[src/rtl/hazard_ctrl_if.sv]
// hazard_ctrl_if -- signal bundle between the pipeline and the hazard unit.
//
// master : the pipeline side; drives the ID/EX hazard inputs and consumes the
//          stall/flush controls, the mult/div status and the stall counter.
// slave  : the hazard unit side (hazard_ctrl).
//
// Signals:
//   ID_rs, ID_rt        source fields of the instruction in ID
//   EX_MemRead, EX_wreg load flag and destination of the instruction in EX
//   EX_branch_taken     branch/jump in EX resolved taken
//   ID_md_start/div     ID holds mult/multu/div/divu; div selects divide
//   ID_md_read          ID holds mfhi/mflo
//   PC_stall, IF_ID_stall, IF_ID_flush, ID_EX_flush   pipeline controls
//   md_busy, md_done    mult/div unit occupancy and last-busy-cycle pulse
//   md_state            current FSM state (0 = IDLE, 1 = BUSY), for debug
//   stall_cnt           saturating count of stall cycles
interface hazard_ctrl_if;
    logic [4:0]  ID_rs;
    logic [4:0]  ID_rt;
    logic        EX_MemRead;
    logic [4:0]  EX_wreg;
    logic        EX_branch_taken;
    logic        ID_md_start;
    logic        ID_md_div;
    logic        ID_md_read;
    logic        PC_stall;
    logic        IF_ID_stall;
    logic        IF_ID_flush;
    logic        ID_EX_flush;
    logic        md_busy;
    logic        md_done;
    logic        md_state;
    logic [15:0] stall_cnt;

    modport master (
        output ID_rs, ID_rt, EX_MemRead, EX_wreg, EX_branch_taken,
               ID_md_start, ID_md_div, ID_md_read,
        input  PC_stall, IF_ID_stall, IF_ID_flush, ID_EX_flush,
               md_busy, md_done, md_state, stall_cnt
    );

    modport slave (
        input  ID_rs, ID_rt, EX_MemRead, EX_wreg, EX_branch_taken,
               ID_md_start, ID_md_div, ID_md_read,
        output PC_stall, IF_ID_stall, IF_ID_flush, ID_EX_flush,
               md_busy, md_done, md_state, stall_cnt
    );
endinterface

[src/rtl/hazard_ctrl.sv]
// hazard_ctrl -- pipeline hazard unit with a multi-cycle mult/div tracker.
//
// Ports:
//   clk  rising-edge clock
//   rst  synchronous, active-high reset
//   bus  hazard_ctrl_if.slave (see the interface file for the signal list)
//
// Parameters:
//   MULT_LAT  busy cycles for a multiply (2..64)
//   DIV_LAT   busy cycles for a divide   (2..64)
//
// Control semantics: a stall holds PC and IF/ID and injects a bubble into
// ID/EX; a taken branch in EX flushes IF/ID and ID/EX and always wins over a
// stall, so PC/IF_ID are never held in the same cycle as a branch flush.
// Stall and flush outputs are purely combinational from the current inputs
// and the registered FSM state, including while rst is asserted.
module hazard_ctrl #(
    parameter int MULT_LAT = 4,
    parameter int DIV_LAT  = 32
) (
    input  logic          clk,
    input  logic          rst,
    hazard_ctrl_if.slave  bus
);
    typedef enum logic {
        IDLE = 1'b0,
        BUSY = 1'b1
    } state_t;

    state_t     state;
    logic [5:0] count;
    logic       load_use;
    logic       md_hazard;
    logic       stall;
    logic       busy;
    logic       done;

    always_comb begin
        load_use  = bus.EX_MemRead && (bus.EX_wreg != 5'd0) &&
                    ((bus.EX_wreg == bus.ID_rs) || (bus.EX_wreg == bus.ID_rt));
        busy      = (state == BUSY);
        // A new mult/div or an HI/LO read must wait while the unit is
        // occupied, including its final (md_done) cycle.
        md_hazard = busy && (bus.ID_md_read || bus.ID_md_start);
        stall     = (load_use || md_hazard) && !bus.EX_branch_taken;
        done      = busy && (count == 6'd0);
    end

    assign bus.PC_stall    = stall;
    assign bus.IF_ID_stall = stall;
    assign bus.IF_ID_flush = bus.EX_branch_taken;
    assign bus.ID_EX_flush = stall || bus.EX_branch_taken;
    assign bus.md_busy     = busy;
    assign bus.md_done     = done;
    assign bus.md_state    = state;

    always_ff @(posedge clk) begin
        if (rst) begin
            state         <= IDLE;
            count         <= 6'd0;
            bus.stall_cnt <= 16'd0;
        end else begin
            if (stall && (bus.stall_cnt != 16'hFFFF)) begin
                bus.stall_cnt <= bus.stall_cnt + 16'd1;
            end
            case (state)
                IDLE: begin
                    // A start squashed by a taken branch or held by a stall
                    // never reaches the unit.
                    if (bus.ID_md_start && !stall && !bus.EX_branch_taken) begin
                        state <= BUSY;
                        count <= bus.ID_md_div ? 6'(DIV_LAT - 1) : 6'(MULT_LAT - 1);
                    end
                end
                BUSY: begin
                    if (count == 6'd0) begin
                        state <= IDLE;
                    end else begin
                        count <= count - 6'd1;
                    end
                end
                default: begin
                    state <= IDLE;
                    count <= 6'd0;
                end
            endcase
        end
    end
endmodule

[src/flat_wrapper.sv]
// flat-port wrapper written by rule: the top's interface ports become plain ports
module hazard_ctrl_flat 
#(
    parameter int MULT_LAT = 4,
    parameter int DIV_LAT  = 32
)
  (clk, rst, bus_ID_rs, bus_ID_rt, bus_EX_MemRead, bus_EX_wreg, bus_EX_branch_taken, bus_ID_md_start, bus_ID_md_div, bus_ID_md_read, bus_PC_stall, bus_IF_ID_stall, bus_IF_ID_flush, bus_ID_EX_flush, bus_md_busy, bus_md_done, bus_md_state, bus_stall_cnt);
  hazard_ctrl_if bus_i ();
  input  logic clk;
  input  logic rst;
  input wire logic [$bits(bus_i.ID_rs)-1:0] bus_ID_rs;
  input wire logic [$bits(bus_i.ID_rt)-1:0] bus_ID_rt;
  input wire logic [$bits(bus_i.EX_MemRead)-1:0] bus_EX_MemRead;
  input wire logic [$bits(bus_i.EX_wreg)-1:0] bus_EX_wreg;
  input wire logic [$bits(bus_i.EX_branch_taken)-1:0] bus_EX_branch_taken;
  input wire logic [$bits(bus_i.ID_md_start)-1:0] bus_ID_md_start;
  input wire logic [$bits(bus_i.ID_md_div)-1:0] bus_ID_md_div;
  input wire logic [$bits(bus_i.ID_md_read)-1:0] bus_ID_md_read;
  output wire logic [$bits(bus_i.PC_stall)-1:0] bus_PC_stall;
  output wire logic [$bits(bus_i.IF_ID_stall)-1:0] bus_IF_ID_stall;
  output wire logic [$bits(bus_i.IF_ID_flush)-1:0] bus_IF_ID_flush;
  output wire logic [$bits(bus_i.ID_EX_flush)-1:0] bus_ID_EX_flush;
  output wire logic [$bits(bus_i.md_busy)-1:0] bus_md_busy;
  output wire logic [$bits(bus_i.md_done)-1:0] bus_md_done;
  output wire logic [$bits(bus_i.md_state)-1:0] bus_md_state;
  output wire logic [$bits(bus_i.stall_cnt)-1:0] bus_stall_cnt;
  assign bus_i.ID_rs = bus_ID_rs;
  assign bus_i.ID_rt = bus_ID_rt;
  assign bus_i.EX_MemRead = bus_EX_MemRead;
  assign bus_i.EX_wreg = bus_EX_wreg;
  assign bus_i.EX_branch_taken = bus_EX_branch_taken;
  assign bus_i.ID_md_start = bus_ID_md_start;
  assign bus_i.ID_md_div = bus_ID_md_div;
  assign bus_i.ID_md_read = bus_ID_md_read;
  assign bus_PC_stall = bus_i.PC_stall;
  assign bus_IF_ID_stall = bus_i.IF_ID_stall;
  assign bus_IF_ID_flush = bus_i.IF_ID_flush;
  assign bus_ID_EX_flush = bus_i.ID_EX_flush;
  assign bus_md_busy = bus_i.md_busy;
  assign bus_md_done = bus_i.md_done;
  assign bus_md_state = bus_i.md_state;
  assign bus_stall_cnt = bus_i.stall_cnt;
  hazard_ctrl #(.MULT_LAT(MULT_LAT), .DIV_LAT(DIV_LAT)) u_core (.clk(clk), .rst(rst), .bus(bus_i));
endmodule
[config.mk]
export PLATFORM = asap7
export DESIGN_NAME = hazard_ctrl_flat
export DESIGN_NICKNAME = d
export VERILOG_FILES = /design/src/rtl/hazard_ctrl_if.sv /design/src/rtl/hazard_ctrl.sv /design/src/flat_wrapper.sv
export SDC_FILE = /design/constraint.sdc
export NUM_CORES = 1
export LEC_CHECK = 0
export ABC_AREA = 1
export BUFFER_PORTS_ARGS = -buffer_cell BUFx2_ASAP7_75t_R
export CORE_MARGIN = 1
export CORE_UTILIZATION = 30
export CORNER = TC
export CTS_CLUSTER_DIAMETER = 40
export DETAILED_ROUTE_END_ITERATION = 8
export HOLD_SLACK_MARGIN = 2.0
export PLACE_DENSITY = 0.58
export SKIP_LAST_GASP = 1
export SLEW_MARGIN = 20
export SYNTH_ARGS = -nofsm -noshare
export SYNTH_HDL_FRONTEND = slang
export SYNTH_SLANG_ARGS = --single-unit
[constraint.sdc]
# times in ps, capacitances in fF
create_clock -name clk -period 320 [get_ports clk]
set_input_delay 16 -clock clk [delete_from_list [all_inputs] [get_ports clk]]
set_output_delay 16 -clock clk [all_outputs]
set_load 5 [all_outputs]
# == Yosys cells after proc, flatten, opt, wreduce, memory -nomap -nowiden ==
# Cells that the tools add are included.
# classes
n_addsub,2
n_eq_ne,5
mux,7
bitwise,1
reduce_logical,17
# op_table
cell,n
$add 16x1->16 const B,1
$ne 16x16->1 const B,1
$mux 6,2
$pmux 6 s2,1
$eq 5x5->1,2
$logic_and 1x1->1,8
$logic_not 6->1,1
$sub 6x1->6 const B,1
$mux 5,1
$reduce_bool 5->1,1
$logic_or 1x1->1,4
$logic_not 1->1,2
$mux 1,2
$ne 2x1->1 const B,1
$ne 2x2->1 const B,1
$pmux 1 s2,1
$reduce_and 2->1,1
$not 1->1,1
# word_totals
ff_bits,23
in_bits,22
out_inout_bits,23
elab_cells,35

# == Depth between registers and ports, before layout ==
# Gate-level depths: netlist (run 1).
# depth
ltp_word,10
ltp_mapped,11

# == Worst setup path after synthesis (run 1) ==
# Ideal clock, no wire load.
# synth_timing
path_kind,reg2reg
startpoint,register u_core.bus.stall_cnt[0] (netlist name)
endpoint,register u_core.bus.stall_cnt[13] (netlist name)
setup_ps,20.4
arrival_ps,286.4
required_ps,299.6
setup_slack_ps,13.2
stages_incl_launch_ff,12
path_buffers,1
period_less_slack_ps,306.8
cell_sequence,DFFHQNx1 INVx3 NAND2x2 NOR2x2 NAND2x2 NOR2x2 AND3x2 NOR2x2 INVx5 BUFx12f OAI21x1 NOR2x2
# synth_between
elab_chain_cells,2
word_cells_on_any_way,3
classes_between,add/sub (1); eq/ne (1); reduce/logical (1)
# synth_lines
element
branches (longest 2 deep; another with $add 16x1->16)
# Parallel ways; which one is timed is not known.
# A chain may end at the register's enable or synchronous reset.

# == Final worst setup path (run 1) ==
# layout_timing
startpoint,register u_core.bus.stall_cnt[1] (netlist name)
endpoint,register u_core.bus.stall_cnt[12] (netlist name)
# layout_between
elab_chain_cells,2
word_cells_on_any_way,3
classes_between,add/sub (1); eq/ne (1); reduce/logical (1)
# layout_lines
element
branches (longest 2 deep; another with $add 16x1->16)
# Parallel ways; which one is timed is not known.

==> results of run 1 <==
Yosys cell counts (all sizes together):
master / n
INV: 34
NAND2: 29
NOR2: 29
DFFHQN: 23
AOI21: 21
XOR2: 20
OAI21: 11
BUF: 8
XNOR2: 7
AO21: 6
AND3: 5
NAND3: 4
OA21: 4
OR3: 4
AND2: 3
NOR3: 3
AOI211: 1
critical path, stage by stage (launching register included):
cell and delay, ps:
DFFHQNx1 81, INVx8 15, NAND2x2 15, NOR2x2 19, NAND2x2 19, NOR2x2 13, AND3x2 31, NOR2x2 26
BUFx3 34, AO21x1 25, NOR2x1 10
path summary, 6_finish.rpt:
| check | slack (ps) | cells after the start | to |
|---|---|---|---|
| worst max-delay path | 21 | 10 | u_core.bus.stall_cnt[12] |
| worst min-delay path | 5 | 2 | u_core.bus.stall_cnt[7] |
| worst max register to register | 21 | 10 | u_core.bus.stall_cnt[12] |
| worst min register to register | 52 | 1 | u_core.bus.stall_cnt[15] |
cell type report:
cell class	instances	area, sq um	area share (%)
flip-flops and latches	23	6.707	21.35
inverters	34	1.720	5.476
clock buffers	4	0.2916	0.9281
well taps	68	1.983	6.311
repair buffers	51	3.820	12.16
multi-input cells	147	16.90	53.78
layer usage:
| metal | vias up | wire [microns] | global-route usage (%) |
|---|---|---|---|
| M3 | 58 | 218 | 9.498 |
| M1 | 747 | - | - |
| M2 | 873 | 184 | 9.753 |
| M6 | 0 | 0 | 0 |
| M4 | 23 | 35 | 2.506 |
| M5 | 0 | 10 | 0.6662 |
| M7 | - | 0 | 0 |
flip-flops by register name, indices dropped and copies added, names as in the netlist:
register / count
u_core.count: 6
u_core.bus.md_busy: 1
u_core.bus.stall_cnt: 16
power by group:
part	switching [mW]	internal [mW]	total (mW)
registers	0.00277	0.0897	0.0924
clock network	0.0267	0.0128	0.0395
logic	0.0381	0.0297	0.0678
total	0.0676	0.132	0.200
per-stage QoR:
step	hold WS [ps]	total power [mW]	cell area [sq um]	setup slack [ps]	util (%)
final	4.754	0.1998	31.42	21.32	36.85
after global routing	3.254	0.2066	31.42	9.435	36.85
after CTS	4.053	0.2016	31.42	20.82	36.85
after detailed placement	53.81	0.1648	31.13	19.92	36.51
after global placement	53.93	0.1645	31.13	22.81	36.51
after floorplan	39.30	0.1520	26.17	13.22	-
logic make-up after synthesis:
family                 Yosys count  synth area share (%)
AO/OA/AOI/OAI                   43                 18.50
XOR/XNOR                        27                 16.55
buffers and inverters           42                 9.805
flip-flops                      23                 25.63
AND/OR/NAND/NOR                 77                 29.53
==> flow_summary_export.csv, run 1 <==
group,metric,value,unit
finish,num-fill-cells,451,
routing,drt_iter0_drc,38,
hold_path,holdCritPathClass,"input pin to flop",
routing,first_pass_iters,3,
routing,drcViolationCount,0,
routing,wire_per_inst,1.373,microns
timing,tns,0,ps
logic_synthesis,yosysTopAreaCell,"DFFHQNx1",
grt,grt_max_degree,17,
clock_network,insertion_delay,50,ps
logic_synthesis,yosysWarnings,1,
timing,rsz0062_at_grt,"false",
finish,layout_common_cells,"BUFx2, INVx1, NAND2x1, NOR2x1, DFFHQNx1",
place,globalplace.congestion,0.5261,
clock_network,cts_resized,0,
place,port_buffers,44,
timing,worstMarginPinSlew,99.55,ps
logic_synthesis,synth_seq_area_share,25.63,%
critical_path,cp.arrival,339,ps
critical_path,cp-end-kind,"flop",
floorplanning,die-area,128.6,sq um
critical_path,cp.required,360,ps
floorplanning,coreArea,85.26,sq um
routing,antenna_left,0,
grt,grt-ovfl-total,0,
clock_network,ctsHoldBuffers,0,
power,peakVddDrop,0.001537,V
clock_network,h-tree-depth,1,
routing,wl,449,microns
floorplanning,rows,34,
finish,layout.cells.most_common,"BUFx2",
floorplanning,die_height,11.34,microns
timing,min_period,298.7,ps
floorplanning,io_pins,45,
finish,diodes,0,
logic_synthesis,synthCells,212,
grt,grt_pass1_wl,770,microns
place,dp_cells,323,
finish,nNetsFinal,282,
logic_synthesis,synth_nets,234,
place,hpwl,379.8,microns
finish,drive_above_1_share,40.15,%
timing,max-slew-margin-rel,68.89,%
critical_path,critPathMaxFanout,8,
finish,stdcell_count,327,
routing,via_per_inst,5.202,
grt,grt_usage,4.622,%
timing,fmax,3348,MHz
logic_synthesis,syn_area_per_cell,0.1234,sq um
power,power_density,6358,nW/um^2
clock_network,clk_path_buf_depth,2,
floorplanning,die_width,11.34,microns
timing,final_hold_viol_count,0,
logic_synthesis,ys_top_cells_by_area,"DFFHQNx1, XOR2x2, AOI21x1, NAND2x1, NOR2x1",
grt,grt_pass1_vias,1742,
floorplanning,initial_utilization,30.69,%
timing,setup-violations-final,0,
clock_network,cts-root-buf,"BUFx2",
timing,period_share,93.34,%
power,p_leak,26.79,nW
logic_synthesis,synth_top_area_share,25.63,%
clock_network,postCtsSetupRepairBufs,0,
critical_path,cp-start-kind,"flop",
timing,clock_skew,5.883,ps
critical_path,crit_start,"u_core.bus.stall_cnt[1]",
clock_network,cts.sinks,23,
run_status,status,"finished, final reports clean",
clock_network,path_clk_slew,43,ps
finish,syn_to_final_growth,20.06,%
critical_path,critical_path_class,"flop to flop",
flow_run,maxCapViolCount,0,
logic_synthesis,syn_area,26.17,sq um
clock_network,cts_tree,"done",
logic_synthesis,ys_seq_elements,23,
logic_synthesis,synth_cell_types,26,
routing,dr_total_vias,1701,
hold_path,worstHoldStart,"rst",
critical_path,r2r_start,"u_core.bus.stall_cnt[1]",
clock_network,cts_buffers,3,
timing,final_max_slew_viol_count,0,
No activity file was read; power rests on OpenSTA's default activity.
==> inputs of run 2 (changes only) <==
--- a/config.mk
+++ b/config.mk
@@ -10,6 +10,7 @@
 export CORE_MARGIN = 1
 export CORE_UTILIZATION = 30
 export CORNER = TC
+export CTS_BUF_LIST = BUFx4_ASAP7_75t_R BUFx8_ASAP7_75t_R
 export CTS_CLUSTER_DIAMETER = 40
 export DETAILED_ROUTE_END_ITERATION = 8
 export HOLD_SLACK_MARGIN = 2.0
==> flow_summary_export.csv, run 2 (synthesis results as in run 1) <==
group,metric,value,unit
timing,final_hold_viol_count,0,
floorplanning,initial_utilization,30.69,%
critical_path,cp-start-kind,"flop",
routing,via_per_inst,5.168,
clock_network,postCtsSetupRepairBufs,0,
finish,drive_above_1_share,40.15,%
clock_network,insertion_delay,54,ps
critical_path,rr_endpoint,"u_core.bus.stall_cnt[12]",
place,dp_cells,323,
timing,fmax,3370,MHz
critical_path,critPathMaxFanout,8,
critical_path,r2r_start,"u_core.bus.stall_cnt[1]",
clock_network,path_clk_slew,25,ps
place,hpwl,379.8,microns
clock_network,h-tree-depth,1,
finish,stdcell_count,327,
timing,final.setup.worst_slack,23.23,ps
clock_network,clk_path_buf_depth,2,
floorplanning,io_pins,45,
critical_path,cp.arrival,340,ps
timing,clock_skew,3.442,ps
grt,grt_pass1_vias,1745,
place,globalplace.congestion,0.5261,
grt,grt_max_degree,17,
clock_network,cts.sinks,23,
critical_path,rrSetupSlack,23,ps
timing,worstMarginPinSlew,99.75,ps
finish,top_register,"u_core.bus.stall_cnt",
clock_network,cts_buffers,3,
power,p_leak,26.99,nW
finish,layout.cells.most_common,"BUFx2",
timing,rsz0062_at_grt,"false",
routing,wl,451,microns
flow_run,maxCapViolCount,0,
critical_path,critical_path_class,"flop to flop",
routing,m2_length,182,microns
critical_path,cp-end-kind,"flop",
finish,largest_reg_flops,16,
clock_network,ctsHoldBuffers,0,
floorplanning,die_height,11.34,microns
grt,grt-ovfl-total,0,
timing,max-slew-margin-rel,68.83,%
clock_network,cts_tree,"done",
place,postPlaceCellArea,31.13,sq um
hold_path,min_to,"u_core.count[2]",
routing,drt_iter0_drc,46,
finish,diodes,0,
clock_network,cts_resized,0,
floorplanning,die-area,128.6,sq um
grt,grt_pass1_wl,773,microns
floorplanning,die_width,11.34,microns
routing,routed-wl-m4,36,microns
critical_path,r2r_cells,10,
timing,setup-violations-final,0,
floorplanning,coreArea,85.26,sq um
power,peakVddDrop,0.001605,V
routing,dr_wl_m3,220,microns
timing,period_share,92.74,%
finish,nNetsFinal,282,
finish,layout_common_cells,"BUFx2, INVx1, NAND2x1, NOR2x1, DFFHQNx1",
hold_path,worstHoldStart,"bus_ID_md_div",
power,power_density,6654,nW/um^2
routing,dr_total_vias,1690,
finish,syn_to_final_growth,20.50,%
critical_path,cp.required,364,ps
timing,tns,0,ps
hold_path,holdPathStages,4,
routing,wire_per_inst,1.379,microns
routing,antenna_left,0,
run_status,status,"finished, final reports clean",
clock_network,cts-root-buf,"BUFx4",
hold_path,holdCritPathClass,"input pin to flop",
routing,drcViolationCount,0,
timing,min_period,296.8,ps
routing,first_pass_iters,3,
floorplanning,rows,34,
routing,top_layer,"M5",
finish,fin_area,31.54,sq um
place,port_buffers,44,
timing,final_max_slew_viol_count,0,
grt,grt_usage,4.645,%
place,place_ws,19.92,ps
-- run 2: worst max-delay path by stage --
stage	from	slack, ps	endpoint
2_1_floorplan	u_core.bus.stall_cnt[0]	13	u_core.bus.stall_cnt[13]
3_3_place_gp	u_core.bus.stall_cnt[1]	23	u_core.bus.stall_cnt[12]
3_5_place_dp	u_core.bus.stall_cnt[1]	20	u_core.bus.stall_cnt[12]
4_1_cts	u_core.bus.stall_cnt[1]	23	u_core.bus.stall_cnt[12]
5_1_grt	u_core.bus.stall_cnt[1]	13	u_core.bus.stall_cnt[6]
6_report	u_core.bus.stall_cnt[1]	23	u_core.bus.stall_cnt[12]
-- run 2: power by group --
part | switching (mW) | leakage (nW) | internal (mW)
combinational | 0.0381 | 21.4 | 0.0297
clock | 0.0267 | 0.477 | 0.0226
sequential | 0.00278 | 5.08 | 0.0899
total | 0.0676 | 27.0 | 0.142
-- run 2: cell type report --
type	count	area [sq um]
inverter	34	1.720
clock buffer	4	0.4082
fill	451	53.73
multi-input combinational	147	16.90
tap	68	1.983
timing repair buffer	51	3.820
sequential	23	6.707
-- run 2: per-layer routing --
layer | up-vias | GRT usage, %
M1 | 747 | -
M3 | 57 | 9.523
M7 | - | 0
M2 | 860 | 9.753
M4 | 26 | 2.506
M5 | 0 | 0.7662
M6 | 0 | 0
-- run 2: through the flow --
step                      hold slack [ps]  utilization [%]  power, mW
after floorplan                     39.30                -     0.1520
after global placement              53.93            36.51     0.1645
after detailed placement            53.81            36.51     0.1648
after CTS                           4.474            36.99     0.2119
after global routing                3.790            36.99     0.2169
final                               4.545            36.99     0.2098
-- run 2: worst max-delay path, cell delays in order (launching register included) --
cell and delay [ps]:
DFFHQNx1 77, INVx8 15, NAND2x2 15, NOR2x2 19
NAND2x2 19, NOR2x2 13, AND3x2 31, NOR2x2 26
BUFx3 34, AO21x1 25, NOR2x1 10
==> inputs of run 3 (changes only) <==
--- a/config.mk
+++ b/config.mk
@@ -7,6 +7,8 @@
 export LEC_CHECK = 0
 export ABC_AREA = 1
 export BUFFER_PORTS_ARGS = -buffer_cell BUFx2_ASAP7_75t_R
+export CELL_PAD_IN_SITES_DETAIL_PLACEMENT = 0
+export CELL_PAD_IN_SITES_GLOBAL_PLACEMENT = 2
 export CORE_MARGIN = 1
 export CORE_UTILIZATION = 30
 export CORNER = TC
@@ -14,7 +16,7 @@
 export CTS_CLUSTER_DIAMETER = 40
 export DETAILED_ROUTE_END_ITERATION = 8
 export HOLD_SLACK_MARGIN = 2.0
-export PLACE_DENSITY = 0.58
+export PLACE_DENSITY = 0.79
 export SKIP_LAST_GASP = 1
 export SLEW_MARGIN = 20
 export SYNTH_ARGS = -nofsm -noshare
==> flow_summary_export.csv, run 3 (synthesis results as in run 1) <==
group,metric,value,unit
clock_network,insertion_delay,54,ps
grt,grt-ovfl-total,0,
power,finalPower,0.2054,mW
place,place_ws,15.41,ps
timing,min_period,304.5,ps
clock_network,cts_buffers,3,
critical_path,cp-start-kind,"flop",
grt,grt_busiest_layer,"M2",
floorplanning,coreArea,85.26,sq um
finish,num-fill-cells,435,
floorplanning,io_pins,45,
finish,top_register,"u_core.bus.stall_cnt",
finish,syn_to_final_growth,20.00,%
finish,ff_latch_area,6.707,sq um
finish,diodes,0,
grt,grt_pass1_wl,761,microns
critical_path,r2r_cells,10,
clock_network,postCtsSetupRepairBufs,0,
hold_path,worstHoldStart,"rst",
clock_network,ctsHoldBuffers,0,
finish,largest_reg_flops,16,
timing,tns,0,ps
floorplanning,die_width,11.34,microns
flow_run,maxCapViolCount,0,
critical_path,cp_common_cell,"NOR2x2",
routing,dr_total_vias,1724,
power,power_density,6540,nW/um^2
finish,layout.cells.most_common,"BUFx2",
routing,wire_per_inst,1.396,microns
place,globalplace.congestion,0.5309,
timing,rsz0062_at_grt,"false",
critical_path,critical_path_class,"flop to flop",
grt,grt_use_m3,9.277,%
clock_network,path_clk_slew,27,ps
hold_path,holdCritPathClass,"input pin to flop",
finish,nNetsFinal,281,
finish,layout_common_cells,"BUFx2, INVx1, NAND2x1, NOR2x1, DFFHQNx1",
hold_path,holdPathStages,2,
place,hpwl,377.7,microns
timing,final_hold_viol_count,0,
clock_network,cts_resized,0,
critical_path,critical_path.max_stage_delay,78,ps
place,port_buffers,44,
floorplanning,die_height,11.34,microns
clock_network,cts.sinks,23,
critical_path,cp.required,361,ps
floorplanning,rows,34,
floorplanning,initial_utilization,30.69,%
routing,drcViolationCount,0,
grt,use_m4,2.120,%
floorplanning,die-area,128.6,sq um
grt,grt_max_degree,17,
critical_path,worstPathCellList,"INVx8, NAND2x2, NOR2x2, NAND2x2, NOR2x2, AND3x2, NOR2x2, BUFx3, NAND2x1, AOI21x1",
routing,drt_iter0_drc,28,
power,peakVddDrop,0.002446,V
timing,setup-violations-final,0,
critical_path,rr_endpoint,"u_core.bus.stall_cnt[5]",
timing,final_max_slew_viol_count,0,
timing,max-slew-margin-rel,69.43,%
finish,drive_above_1_share,39.92,%
critical_path,cp-end-kind,"flop",
run_status,status,"finished, final reports clean",
clock_network,cts-root-buf,"BUFx4",
timing,period_share,95.14,%
clock_network,cts_tree,"done",
timing,fmax,3285,MHz
critical_path,rrSetupSlack,16,ps
routing,via_per_inst,5.288,
critical_path,r2r_start,"u_core.bus.stall_cnt[1]",
grt,m2_usage,9.852,%
hold_path,min_to,"u_core.bus.stall_cnt[2]",
power,p_leak,26.75,nW
finish,multi_input_area,16.90,sq um
critical_path,cp.arrival,345,ps
clock_network,h-tree-depth,1,
timing,final.setup.worst_slack,15.54,ps
critical_path,critPathMaxFanout,10,
routing,antenna_left,0,
grt,grt_usage,4.567,%
clock_network,clk_path_buf_depth,2,
timing,clock_skew,3.974,ps
grt,grt_pass1_vias,1799,
critical_path,slowest_stage,"DFFHQNx1",
routing,wl,455,microns
routing,first_pass_iters,4,
timing,worstMarginPinSlew,97.83,ps
[run 3: per-layer routing]
metal  share of wire (%)  vias up  routed length, microns
M7                     0        -                       0
M4                   8.1       25                      37
M3                    49       68                     221
M6                     0        0                       0
M5                   3.5        0                      16
M2                    40      886                     180
M1                     -      745                       -
[run 3: critical path: cells and delay by family (launching register included)]
| family | cells | cell delay, ps |
|---|---|---|
| and+or+nand+nor | 7 | 143 |
| DFF | 1 | 78 |
| buffers and inverters | 2 | 53 |
| AOI/OAI and AO/OA | 1 | 12 |
[run 3: per-stage QoR]
stage | hold WS, ps | util, % | cell area [sq um] | instances
floorplan | 39.30 | - | 26.17 | 212
global placement | 53.60 | 36.41 | 31.04 | 322
detailed placement | 53.75 | 36.41 | 31.04 | 322
CTS | 2.874 | 36.83 | 31.41 | 326
global route | 3.379 | 36.83 | 31.41 | 326
finish | 1.808 | 36.83 | 31.41 | 326
[run 3: power by group]
group          internal (mW)  switching (mW)
Sequential            0.0899         0.00282
Clock                 0.0179          0.0273
Combinational         0.0294          0.0380
Total                  0.137          0.0681
[run 3: final cells by class]
type | instances | area share (%)
clock buffer | 3 | 0.9749
clock inverter | 1 | 0.1857
inverter | 34 | 5.478
multi-input combinational | 147 | 53.81
sequential | 23 | 21.36
tap | 68 | 6.314
timing repair buffer | 50 | 11.88
[run 3: worst max path at each step]
| stage | startpoint | endpoint | slack (ps) | cells after the start |
|---|---|---|---|---|
| finish | u_core.bus.stall_cnt[1] | u_core.bus.stall_cnt[5] | 16 | 10 |
| global route | u_core.bus.stall_cnt[1] | u_core.bus.stall_cnt[5] | 4 | 10 |
| global placement | u_core.bus.stall_cnt[1] | u_core.bus.stall_cnt[3] | 19 | 10 |
| CTS | u_core.bus.stall_cnt[1] | u_core.bus.stall_cnt[4] | 15 | 10 |
| detailed placement | u_core.bus.stall_cnt[1] | u_core.bus.stall_cnt[3] | 15 | 10 |
| floorplan | u_core.bus.stall_cnt[0] | u_core.bus.stall_cnt[13] | 13 | 11 |
